[src/rtl/nibble_deserializer_pkg.sv]
// Shared types for the nibble deserializer: FSM state encoding and counter width.
// Optional parity frame support is selected with NIBBLE_DESER_PARITY_EN.
package nibble_deserializer_pkg;

    localparam int ND_CNT_W = 3;

    typedef enum logic [1:0] {
        ND_IDLE  = 2'd0,
        ND_SHIFT = 2'd1,
        ND_PAR   = 2'd2,
        ND_FULL  = 2'd3
    } nd_state_e;

endpackage

[src/rtl/nibble_deserializer_if.sv]
// Bit-strobe input and word handshake bundle of the nibble deserializer.
// Optional parity frame support is selected with NIBBLE_DESER_PARITY_EN.
interface nibble_deserializer_if #(
    parameter int WIDTH = 4
);
    logic             EN;
    logic             SI;
    logic             START;
    logic             RDY;
    logic [WIDTH-1:0] O;
    logic             VALID;
    logic             OVF;
    logic             PERR;

    modport master (
        output EN, SI, START, RDY,
        input  O, VALID, OVF, PERR
    );

    modport slave (
        input  EN, SI, START, RDY,
        output O, VALID, OVF, PERR
    );
endinterface

[src/rtl/nibble_deserializer_bit_counter.sv]
// Frame bit counter for the nibble deserializer, clocked on the falling edge of C.
// Optional parity frame support is selected with NIBBLE_DESER_PARITY_EN.
module deser_bit_counter
    import nibble_deserializer_pkg::*;
#(
    parameter int WIDTH = 4
) (
    input  logic C,
    input  logic CLR,
    input  logic i_load,
    input  logic i_inc,
    output logic o_last
);
    logic [ND_CNT_W-1:0] r_cnt;

    always_ff @(negedge C) begin
        if (CLR) begin
            r_cnt <= '0;
        end else if (i_load) begin
            r_cnt <= ND_CNT_W'(1);
        end else if (i_inc) begin
            r_cnt <= r_cnt + 1'b1;
        end
    end

    // Flag the bit before WIDTH so WIDTH=8 still fits a 3-bit count.
    assign o_last = (r_cnt == ND_CNT_W'(WIDTH - 1));
endmodule

[src/rtl/nibble_deserializer.sv]
// LSB-first serial-to-word deserializer with VALID/RDY output and sticky overrun.
// Define NIBBLE_DESER_PARITY_EN to append an even-parity bit to each frame.
module nibble_deserializer
    import nibble_deserializer_pkg::*;
#(
    parameter int WIDTH = 4
) (
    input  logic C,
    input  logic CLR,
    nibble_deserializer_if.slave bus
);
`ifdef NIBBLE_DESER_PARITY_EN
    localparam nd_state_e ND_DONE = ND_PAR;
`else
    localparam nd_state_e ND_DONE = ND_FULL;
`endif

    nd_state_e        r_state;
    nd_state_e        w_next;
    logic [WIDTH-1:0] r_data;
    logic             r_ovf;
    logic             w_start;
    logic             w_bit;
    logic             w_last;
    logic             w_load;
    logic             w_shift;
    logic             w_ovf_set;
    logic             w_valid;

    assign w_start = bus.EN & bus.START;
    assign w_bit   = bus.EN & ~bus.START;

    deser_bit_counter #(.WIDTH(WIDTH)) u_cnt (
        .C      (C),
        .CLR    (CLR),
        .i_load (w_load),
        .i_inc  (w_shift),
        .o_last (w_last)
    );

    always_ff @(negedge C) begin
        if (CLR) r_state <= ND_IDLE;
        else     r_state <= w_next;
    end

    always_comb begin
        w_next = r_state;
        unique case (r_state)
            ND_IDLE:  if (w_start) w_next = ND_SHIFT;
            ND_SHIFT: if (w_bit && w_last) w_next = ND_DONE;
            ND_PAR:   if (bus.EN) w_next = ND_FULL;
            ND_FULL:  if (bus.RDY) w_next = w_start ? ND_SHIFT : ND_IDLE;
            default:  w_next = ND_IDLE;
        endcase
    end

`ifdef NIBBLE_DESER_PARITY_EN
    logic w_par_ld;
`endif

    always_comb begin
        w_load    = 1'b0;
        w_shift   = 1'b0;
        w_ovf_set = 1'b0;
        w_valid   = 1'b0;
`ifdef NIBBLE_DESER_PARITY_EN
        w_par_ld  = 1'b0;
`endif
        unique case (r_state)
            ND_IDLE: w_load = w_start;
            ND_SHIFT: begin
                w_load  = w_start;
                w_shift = w_bit;
            end
            ND_PAR: begin
`ifdef NIBBLE_DESER_PARITY_EN
                w_par_ld = bus.EN;
`endif
            end
            ND_FULL: begin
                w_valid   = 1'b1;
                w_load    = bus.RDY & w_start;
                w_ovf_set = ~bus.RDY & w_start;
            end
            default: ;
        endcase
    end

    always_ff @(negedge C) begin
        if (CLR) begin
            r_data <= '0;
            r_ovf  <= 1'b0;
        end else begin
            if (w_load)
                r_data <= {bus.SI, {(WIDTH-1){1'b0}}};
            else if (w_shift)
                r_data <= {bus.SI, r_data[WIDTH-1:1]};
            if (w_ovf_set)
                r_ovf <= 1'b1;
        end
    end

`ifdef NIBBLE_DESER_PARITY_EN
    logic r_perr;

    always_ff @(negedge C) begin
        if (CLR)           r_perr <= 1'b0;
        else if (w_load)   r_perr <= 1'b0;
        else if (w_par_ld) r_perr <= ^{r_data, bus.SI};
    end

    assign bus.PERR = r_perr;
`else
    assign bus.PERR = 1'b0;
`endif

    assign bus.O     = r_data;
    assign bus.VALID = w_valid;
    assign bus.OVF   = r_ovf;
endmodule

[src/flat_wrapper.sv]
// flat-port wrapper written by rule: the top's interface ports become plain ports
module nibble_deserializer_flat import nibble_deserializer_pkg::*;
#(
    parameter int WIDTH = 4
)
  (C, CLR, bus_EN, bus_SI, bus_START, bus_RDY, bus_O, bus_VALID, bus_OVF, bus_PERR);
  nibble_deserializer_if #(.WIDTH(WIDTH)) bus_i ();
  input  logic C;
  input  logic CLR;
  input wire logic [$bits(bus_i.EN)-1:0] bus_EN;
  input wire logic [$bits(bus_i.SI)-1:0] bus_SI;
  input wire logic [$bits(bus_i.START)-1:0] bus_START;
  input wire logic [$bits(bus_i.RDY)-1:0] bus_RDY;
  output wire logic [$bits(bus_i.O)-1:0] bus_O;
  output wire logic [$bits(bus_i.VALID)-1:0] bus_VALID;
  output wire logic [$bits(bus_i.OVF)-1:0] bus_OVF;
  output wire logic [$bits(bus_i.PERR)-1:0] bus_PERR;
  assign bus_i.EN = bus_EN;
  assign bus_i.SI = bus_SI;
  assign bus_i.START = bus_START;
  assign bus_i.RDY = bus_RDY;
  assign bus_O = bus_i.O;
  assign bus_VALID = bus_i.VALID;
  assign bus_OVF = bus_i.OVF;
  assign bus_PERR = bus_i.PERR;
  nibble_deserializer #(.WIDTH(WIDTH)) u_core (.C(C), .CLR(CLR), .bus(bus_i));
endmodule
[config.mk]
export PLATFORM = ihp-sg13g2
export DESIGN_NAME = nibble_deserializer_flat
export DESIGN_NICKNAME = d
export VERILOG_FILES = /design/src/rtl/nibble_deserializer_pkg.sv /design/src/rtl/nibble_deserializer_if.sv /design/src/rtl/nibble_deserializer_bit_counter.sv /design/src/rtl/nibble_deserializer.sv /design/src/flat_wrapper.sv
export SDC_FILE = /design/constraint.sdc
export NUM_CORES = 1
export LEC_CHECK = 0
export ABC_AREA = 0
export BUFFER_PORTS_ARGS = -buffer_cell sg13g2_buf_2
export CORE_AREA = 18 18 81 84
export CTS_CLUSTER_DIAMETER = 40
export DETAILED_ROUTE_END_ITERATION = 10
export DIE_AREA = 0 0 99 102
export HOLD_SLACK_MARGIN = 0.02
export SYNTH_ARGS = -nofsm -noshare
export SYNTH_HDL_FRONTEND = slang
export SYNTH_HIERARCHICAL = 1
export SYNTH_SLANG_ARGS = --single-unit
export TNS_END_PERCENT = 100
[constraint.sdc]
create_clock -name C -period 1.1 [get_ports C]
set_input_delay 0 -clock C [delete_from_list [all_inputs] [get_ports C]]
set_output_delay 0 -clock C [all_outputs]
set_load 0.02 [all_outputs]
==> impl_metrics.csv, run 1 <==
group,metric,value,unit
outcome,status,"finished, violations left",
outcome,violations,"setup timing",
sta,fin_ws,-15.46,ps
global_routing,grt_max_degree,9,
worst_setup_path,critPathMaxFanout,2,
synth,synth_top_area_share,49.27,%
final_layout,syn_to_final_growth,38.14,%
routing,initialDrtViolationCount,40,
worst_setup_path,worst_setup_path_end_kind,"primary output",
global_routing,grt_first_pass_wirelength,3254,microns
synth,syn-cell-area,994.3,sq um
worst_setup_path,critPathKind,"reg -> out",
synth,yosysWarnings,5,
synth,syn_inst,63,
routing,dr_wl_metal3,904,microns
place,hpwlAfterDp,1565,microns
run,maxCapViolations,0,
global_routing,grt_usage,2.952,%
cts,clkTransAtPathRegs,30,ps
floorplan,die_h,102,microns
worst_setup_path,worstPathRequired,1100,ps
sta,rsz0062_at_grt,"true",
sta,slew_headroom,94.73,%
floorplan,ioPinCount,13,
global_routing,antenna_found_initial,0,
routing,vias_per_cell,4.963,
synth,syn_area_per_cell,15.78,sq um
final_layout,fin_nets,117,
routing,wl,1894,microns
place,io_buffers,11,
synth,synth_area_leaders,"dfrbpq_1 49%, nand3_1 5.5%, o21ai_1 5.5%",
synth,yosys.area.top_type,"dfrbpq_1",
cts,cts_hold_buf,0,
floorplan,fp-row-count,17,
routing,top_layer,"Metal4",
sta,hold_viol,0,
worst_setup_path,cp-start-kind,"flop",
sta,tightest_slew,132.1,ps
sta,clock_skew,3.922,ps
routing,drc_errors,0,
worst_setup_path,worstPathArrival,1120,ps
synth,synth_seq_cells,10,
place,place.gp.congestion,0.4697,
hold_path,hp-class,"reg -> reg",
final_layout,antenna_cells,0,
pwr,ir_drop,3.245,mV
routing,dr.pass1.iters,4,
floorplan,taps,0,
hold_path,holdPathStages,2,
final_layout,drive_gt1_share,22.02,%
cts,cts_max_path_buffers,2,
routing,wl_metal2,950,microns
sta,hold_ws,288.7,ps
floorplan,die_w,99,microns
sta,maxSlewViolCount,0,
pwr,p_per_area,561.3,nW/um^2
global_routing,grt_pass1_vias,535,
synth,yosysUniqueCellTypes,22,
cts,cts-buffers-inserted,3,
routing,wl_metal4,40,microns
sta,drv_fanout,0,
floorplan,die-area,10100,sq um
routing,post_drt_wl_per_cell,17.38,microns
floorplan,core,4010,sq um
cts,clock_latency,200,ps
cts,htree_num_levels,1,
routing,antenna_left,0,
pwr,leakagePower,167.2,nW
pwr,p_total,0.7709,mW
synth,synth.yosys.seq_area_share,49.27,%
cts,root_buffer,"buf_2",
synth,yosysMostFrequentCell,"dfrbpq_1",
cts,clock-sinks,10,
synth,synth_commonest_cells,"10 x dfrbpq_1, 6 x inv_1, 6 x nand3_1, 6 x o21ai_1, 4 x a21oi_1",
floorplan,start_util,24.80,%
cts,cts_tree,"done",
global_routing,globalRoute.totalOverflow,0,
synth,synth-main-ff-cell,"dfrbpq_1",
worst_setup_path,ff2ff_path_depth,7,
sta,timing.final.setup_violations,1,
routing,dr_total_vias,541,
[registers in the layout, indices dropped and copies added, names as in the netlist]
signal,flops
u_core/bus.O,4
u_core/u_cnt/r_cnt,3
u_core/bus.OVF,1
u_core/r_state,2
[per-stage QoR]
step / util [%] / setup WS [ps] / instance area [sq um] / setup TNS [ps] / std cells
2_1_floorplan: - / -49.15 / 1056 / -67.86 / 71
3_3_place_gp: 31.18 / -84.52 / 1250 / -454.1 / 94
3_5_place_dp: 31.18 / -139.3 / 1250 / -659.2 / 94
4_1_cts: 33.94 / -22.85 / 1361 / -22.85 / 108
5_1_grt: 34.25 / -74.88 / 1374 / -74.88 / 109
6_report: 34.25 / -15.46 / 1374 / -15.46 / 109
[worst max-delay path, stage by stage, from the launching register on]
cell and delay (ps):
dfrbpq_2 180, and2_1 100, buf_8 80
[worst paths after layout]
check / start / endpoint / slack [ps]
max: u_core/r_state[1] / bus_VALID / -20
min: u_core/bus.OVF / u_core/bus.OVF / 290
max reg2reg: u_core/r_state[1] / u_core/u_cnt/r_cnt[2] / 80
min reg2reg: u_core/bus.OVF / u_core/bus.OVF / 290
[routing by layer]
layer	vias to the layer above	global-route usage (%)
Metal1	304	-
Metal2	223	7.146
Metal4	0	0
Metal5	-	0
Metal3	14	4.868
[layout by cell type (no fill, tap or decap), drive strengths merged, types with 2 or more instances in the layout]
master	Yosys	final
a221oi	3	3
a21oi	4	4
buf	1	31
nor3	2	2
nand3	6	6
xor2	2	2
nor2b	5	5
nor2	3	3
nand2	2	2
nand2b	3	3
inv	6	14
tiehi	2	10
dfrbpq	10	10
and2	3	3
o21ai	6	6
[logic make-up after synthesis]
kind of cell / after synthesis / share of synthesized area (%)
AND/OR/NAND/NOR: 25 / 23.54
flip-flops: 10 / 49.27
AO/OA/AOI/OAI: 14 / 14.78
multiplexers: 1 / 1.825
buffers and inverters: 7 / 4.015
other: 3 / 2.190
XOR/XNOR: 3 / 4.380
[repair_timing]
item / in CTS / in global routing
resized for setup: 3 / 3
setup buffers: 3 / 1
endpoints found under the setup margin: 1 / 1
pin swaps: 1 / 1
[area by class of cell]
cell class / instances / area (sq um)
clock inverter: 10 / 54.43
inverter: 4 / 21.77
fill: 280 / 2636
tie: 11 / 79.83
multi-input combinational: 43 / 450.0
clock buffer: 3 / 27.22
timing repair buffer: 28 / 246.8
sequential: 10 / 493.5
[power by group]
group	internal, mW	switching [mW]
Sequential	0.503	0.00378
Clock	0.0824	0.119
Combinational	0.0272	0.0346
Total	0.613	0.158
Note: power is estimated with default switching activity, not from simulation.
==> run 2, diff against run 1 <==
--- a/config.mk
+++ b/config.mk
@@ -7,10 +7,10 @@
 export LEC_CHECK = 0
 export ABC_AREA = 0
 export BUFFER_PORTS_ARGS = -buffer_cell sg13g2_buf_2
-export CORE_AREA = 18 18 81 84
+export CORE_AREA = 30 30 93 96
 export CTS_CLUSTER_DIAMETER = 40
 export DETAILED_ROUTE_END_ITERATION = 10
-export DIE_AREA = 0 0 99 102
+export DIE_AREA = 0 0 123 126
 export HOLD_SLACK_MARGIN = 0.02
 export SYNTH_ARGS = -nofsm -noshare
 export SYNTH_HDL_FRONTEND = slang
==> impl_metrics.csv, run 2 (same netlist as run 1, synthesis figures left out) <==
group,metric,value,unit
outcome,status,"finished, violations left",
outcome,violations,"setup timing",
pwr,p_per_area,555.9,nW/um^2
place,io_buffers,11,
pwr,clkPwrFrac,26.5,%
global_routing,grt_usage,1.862,%
pwr,p_sw,0.1611,mW
sta,maxSlewViolCount,0,
final_layout,final_cell_mix,"17 x buf_1, 14 x inv_1, 12 x buf_2",
place,place_area,1250,sq um
cts,clock_latency,200,ps
floorplan,die_w,123,microns
final_layout,antenna_cells,0,
final_layout,largest_reg_flops,4,
worst_setup_path,worstPathRequired,1100,ps
worst_setup_path,worst_setup_path_end_kind,"primary output",
routing,vias_per_cell,4.818,
pwr,leakagePower,167.4,nW
final_layout,final_common_cell,"buf_1",
floorplan,taps,0,
hold_path,hp-class,"reg -> reg",
pwr,p_comb_share,8.0,%
place,place_ws,-121.8,ps
worst_setup_path,cp-start-kind,"flop",
routing,post_drt_wl_per_cell,18.96,microns
global_routing,globalRoute.totalOverflow,0,
worst_setup_path,critPathKind,"reg -> out",
cts,cts_hold_buf,0,
floorplan,start_util,24.80,%
place,place.gp.congestion,0.5011,
run,maxCapViolations,0,
routing,drc_errors,0,
pwr,p_sw_share,20.80,%
floorplan,ioPinCount,13,
sta,clock_skew,10.16,ps
sta,drv_fanout,0,
pwr,p_int,0.6134,mW
cts,clkTransAtPathRegs,30,ps
worst_setup_path,critPathMaxFanout,2,
pwr,p_seq_share,65.5,%
global_routing,grt_first_pass_wirelength,3132,microns
place,hpwlAfterDp,1675,microns
final_layout,drive_gt1_share,20.91,%
cts,cts_max_path_buffers,2,
final_layout,ff_latch_area,495.3,sq um
floorplan,die_h,126,microns
cts,cts-buffers-inserted,3,
cts,root_buffer,"buf_2",
sta,fin_ws,-25.05,ps
place,place_inst,94,
routing,initialDrtViolationCount,25,
final_layout,fillerInstances,271,
sta,hold_viol,0,
final_layout,stdcell_count,110,
final_layout,syn_to_final_growth,40.15,%
final_layout,postLayoutCellArea,1393,sq um
floorplan,core,4010,sq um
final_layout,fin_nets,118,
floorplan,die-area,15500,sq um
routing,dr_total_vias,530,
routing,antenna_left,0,
global_routing,grt_pass1_vias,554,
final_layout,multi_input_area,448.2,sq um
floorplan,fp-row-count,17,
sta,timing.final.setup_violations,1,
cts,cts_tree,"done",
sta,rsz0062_at_grt,"true",
global_routing,antenna_found_initial,0,
routing,dr.pass1.iters,3,
global_routing,grt_max_degree,9,
pwr,ir_drop,2.642,mV
sta,tightest_slew,134.9,ps
sta,hold_ws,290.3,ps
cts,htree_num_levels,1,
sta,finalSetupTns,-25.05,ps
cts,clock-sinks,10,
worst_setup_path,worstPathArrival,1130,ps
routing,wl,2086,microns
sta,slew_headroom,94.62,%
==> run 2: worst paths after layout <==
kind / slack [ps] / from / cells after the start / to
max: -30 / u_core/r_state[0] / 2 / bus_VALID
min: 290 / u_core/bus.OVF / 2 / u_core/bus.OVF
max reg2reg: 90 / u_core/r_state[0] / 7 / u_core/u_cnt/r_cnt[2]
min reg2reg: 290 / u_core/bus.OVF / 2 / u_core/bus.OVF
==> run 2: per-stage QoR <==
step	util [%]	power [mW]
after floorplan	-	0.5872
after global placement	31.18	0.6138
after detailed placement	31.18	0.6151
after CTS	33.94	0.7789
after global routing	34.75	0.8147
final	34.75	0.7747
==> run 2: critical path, cell delays in order (launching register included) <==
cell      delay [ps]
dfrbpq_2         180
and2_2           120
buf_8             80
==> run 2: repair_timing <==
action                                  4_1_cts  5_1_grt
gates resized for setup                       3        3
endpoints found under the setup margin        1        2
setup buffers                                 3        2
pin swaps                                     1        1
==> run 2: power groups by stage <==
stage	clock network (mW)	logic (mW)	registers (mW)
3_5_place_dp	0.0456	0.0578	0.512
6_report	0.205	0.0623	0.507
2_1_floorplan	0.0456	0.0291	0.513
4_1_cts	0.212	0.0603	0.507
5_1_grt	0.238	0.0692	0.507
3_3_place_gp	0.0456	0.0567	0.512
==> run 2: layer usage <==
metal	GRT usage (%)	routed length, microns
Metal5	0	0
Metal4	0	13
Metal2	4.392	1161
Metal3	3.197	911
==> run 2: layout make-up <==
| cell class | count | share of cell area, % |
|---|---|---|
| clock buffer | 3 | 1.953 |
| tie | 11 | 5.729 |
| timing repair buffer | 29 | 19.14 |
| sequential | 10 | 35.55 |
| multi-input combinational | 43 | 32.16 |
| clock inverter | 10 | 3.906 |
| inverter | 4 | 1.562 |
==> run 3, diff against run 2 <==
--- a/config.mk
+++ b/config.mk
@@ -7,11 +7,12 @@
 export LEC_CHECK = 0
 export ABC_AREA = 0
 export BUFFER_PORTS_ARGS = -buffer_cell sg13g2_buf_2
+export CAP_MARGIN = 5
 export CORE_AREA = 30 30 93 96
 export CTS_CLUSTER_DIAMETER = 40
 export DETAILED_ROUTE_END_ITERATION = 10
 export DIE_AREA = 0 0 123 126
-export HOLD_SLACK_MARGIN = 0.02
+export HOLD_SLACK_MARGIN = 0.1
 export SYNTH_ARGS = -nofsm -noshare
 export SYNTH_HDL_FRONTEND = slang
 export SYNTH_HIERARCHICAL = 1
==> constraint.sdc (replaced) <==
create_clock -name C -period 1.1 [get_ports C]
set_input_delay 0.11 -clock C [delete_from_list [all_inputs] [get_ports C]]
set_output_delay 0.11 -clock C [all_outputs]
set_load 0.02 [all_outputs]
==> impl_metrics.csv, run 3 (same netlist as run 1, synthesis figures left out) <==
group,metric,value,unit
outcome,violations,"setup timing",
worst_setup_path,reg2reg_from,"u_core/r_state[0]",
pwr,p_sw,0.1621,mW
floorplan,die_h,126,microns
final_layout,final_cell_mix,"20 x buf_1, 14 x inv_1, 10 x tiehi",
pwr,ir_drop,2.319,mV
final_layout,stdcell_count,112,
worst_setup_path,cp-start-kind,"flop",
worst_setup_path,critPathKind,"reg -> out",
final_layout,drive_gt1_share,24.11,%
global_routing,globalRoute.totalOverflow,0,
routing,initialDrtViolationCount,18,
place,io_buffers,11,
final_layout,syn_to_final_growth,52.92,%
cts,cts_max_path_buffers,2,
cts,cts-buffers-inserted,3,
hold_path,hp-class,"reg -> reg",
routing,post_drt_wl_per_cell,19.69,microns
place,place_inst,95,
global_routing,grt_usage,2.023,%
sta,rsz0062_at_grt,"true",
pwr,p_int,0.6246,mW
worst_setup_path,worst_setup_path_end_kind,"primary output",
run,maxCapViolations,0,
worst_setup_path,ff2ff_path_depth,6,
hold_path,hold_start,"u_core/u_cnt/r_cnt[1]",
pwr,p_seq_share,64.6,%
routing,drc_errors,0,
cts,root_buffer,"buf_2",
pwr,clkPwrFrac,26.1,%
final_layout,fin_nets,120,
hold_path,holdPathStages,2,
final_layout,postLayoutCellArea,1520,sq um
final_layout,largest_reg_flops,4,
place,place.gp.congestion,0.4881,
floorplan,die-area,15500,sq um
worst_setup_path,r2r_slack,90,ps
cts,clock-sinks,10,
global_routing,grt_first_pass_wirelength,3391,microns
sta,slew_headroom,94.52,%
sta,finalSetupTns,-249.9,ps
global_routing,grt_pass1_vias,549,
place,place_area,1250,sq um
worst_setup_path,critPathMaxFanout,2,
global_routing,grt_max_degree,9,
cts,htree_num_levels,1,
final_layout,antenna_cells,0,
worst_setup_path,worstPathRequired,990,ps
worst_setup_path,cp_slowest_cell,"dfrbpq_1",
floorplan,core,4010,sq um
final_layout,fillerInstances,276,
floorplan,ioPinCount,13,
routing,dr_total_vias,531,
sta,tightest_slew,137.5,ps
worst_setup_path,path_cells,"and2_2 > buf_8",
sta,hold_viol,0,
sta,fin_ws,-137.9,ps
routing,wl,2205,microns
sta,clock_skew,8.206,ps
cts,clock_latency,200,ps
floorplan,start_util,24.80,%
routing,dr.pass1.iters,4,
cts,cts_tree,"done",
pwr,p_per_area,517.5,nW/um^2
floorplan,fp-row-count,17,
outcome,status,"finished, violations left",
sta,timing.final.setup_violations,7,
routing,vias_per_cell,4.741,
pwr,leakagePower,161.5,nW
pwr,p_sw_share,20.60,%
place,hpwlAfterDp,1774,microns
pwr,p_comb_share,9.3,%
cts,clkTransAtPathRegs,30,ps
worst_setup_path,r2r_end,"u_core/u_cnt/r_cnt[2]",
sta,drv_fanout,0,
global_routing,antenna_found_initial,0,
sta,maxSlewViolCount,0,
cts,cts_hold_buf,0,
floorplan,die_w,123,microns
hold_path,hold_end,"u_core/u_cnt/r_cnt[1]",
worst_setup_path,worstPathArrival,1130,ps
routing,antenna_left,0,
worst_setup_path,cpPeakStageDelay,180,ps
final_layout,final_common_cell,"buf_1",
floorplan,taps,0,
## run 3: how the worst max path moves through the flow
stage	slack, ps	end	start
2_1_floorplan	-160	u_core/u_cnt/r_cnt[2]	bus_START
4_1_cts	-140	bus_VALID	u_core/r_state[1]
5_1_grt	-190	bus_VALID	u_core/r_state[1]
6_report	-140	bus_VALID	u_core/r_state[1]
3_5_place_dp	-220	u_core/u_cnt/r_cnt[2]	bus_START
3_3_place_gp	-200	u_core/u_cnt/r_cnt[2]	bus_START
## run 3: power by group through the flow
stage / combinational (mW) / clock (mW) / sequential, mW
6_report: 0.0735 / 0.205 / 0.508
5_1_grt: 0.0817 / 0.254 / 0.508
4_1_cts: 0.0692 / 0.212 / 0.508
3_5_place_dp: 0.0582 / 0.0456 / 0.511
3_3_place_gp: 0.0570 / 0.0456 / 0.511
2_1_floorplan: 0.0290 / 0.0456 / 0.513
## run 3: worst max-delay path: cells and delay by family (launching register included)
kind	cells	cell delay (ps)
buffers and inverters	1	80
flip-flops	1	180
AND/OR/NAND/NOR	1	120
## run 3: routing by layer
layer	up-vias	GRT usage, %	wire (microns)
Metal3	10	3.422	936
Metal4	0	0	51
Metal1	307	-	-
Metal5	-	0	0
Metal2	214	4.840	1217
## run 3: cell type report
class	count	area, sq um	area share [%]
Clock buffer	3	27.22	1.790
Inverter	4	21.77	1.432
Sequential cell	10	499.0	32.82
Tie cell	11	79.83	5.251
Timing Repair Buffer	31	382.8	25.18
Multi-Input combinational cell	43	455.4	29.95
Clock inverter	10	54.43	3.580
## run 3: repair_timing
action,4_1_cts,5_1_grt
cloned,0,0
gates resized for setup,14,4
pin swaps,1,0
setup buffers,5,1
endpoints found under the setup margin,8,9
## run 3: metrics by stage
| stage | worst slack, ps | hold slack, ps | power [mW] | utilization (%) |
|---|---|---|---|---|
| after detailed placement | -222.2 | 292.3 | 0.6151 | 31.18 |
| after floorplan | -156.3 | 321.7 | 0.5873 | - |
| after global routing | -187.7 | 385.0 | 0.8431 | 37.92 |
| after CTS | -143.8 | 368.2 | 0.7890 | 37.19 |
| final | -137.9 | 358.1 | 0.7868 | 37.92 |
| after global placement | -197.6 | 284.1 | 0.6133 | 31.18 |
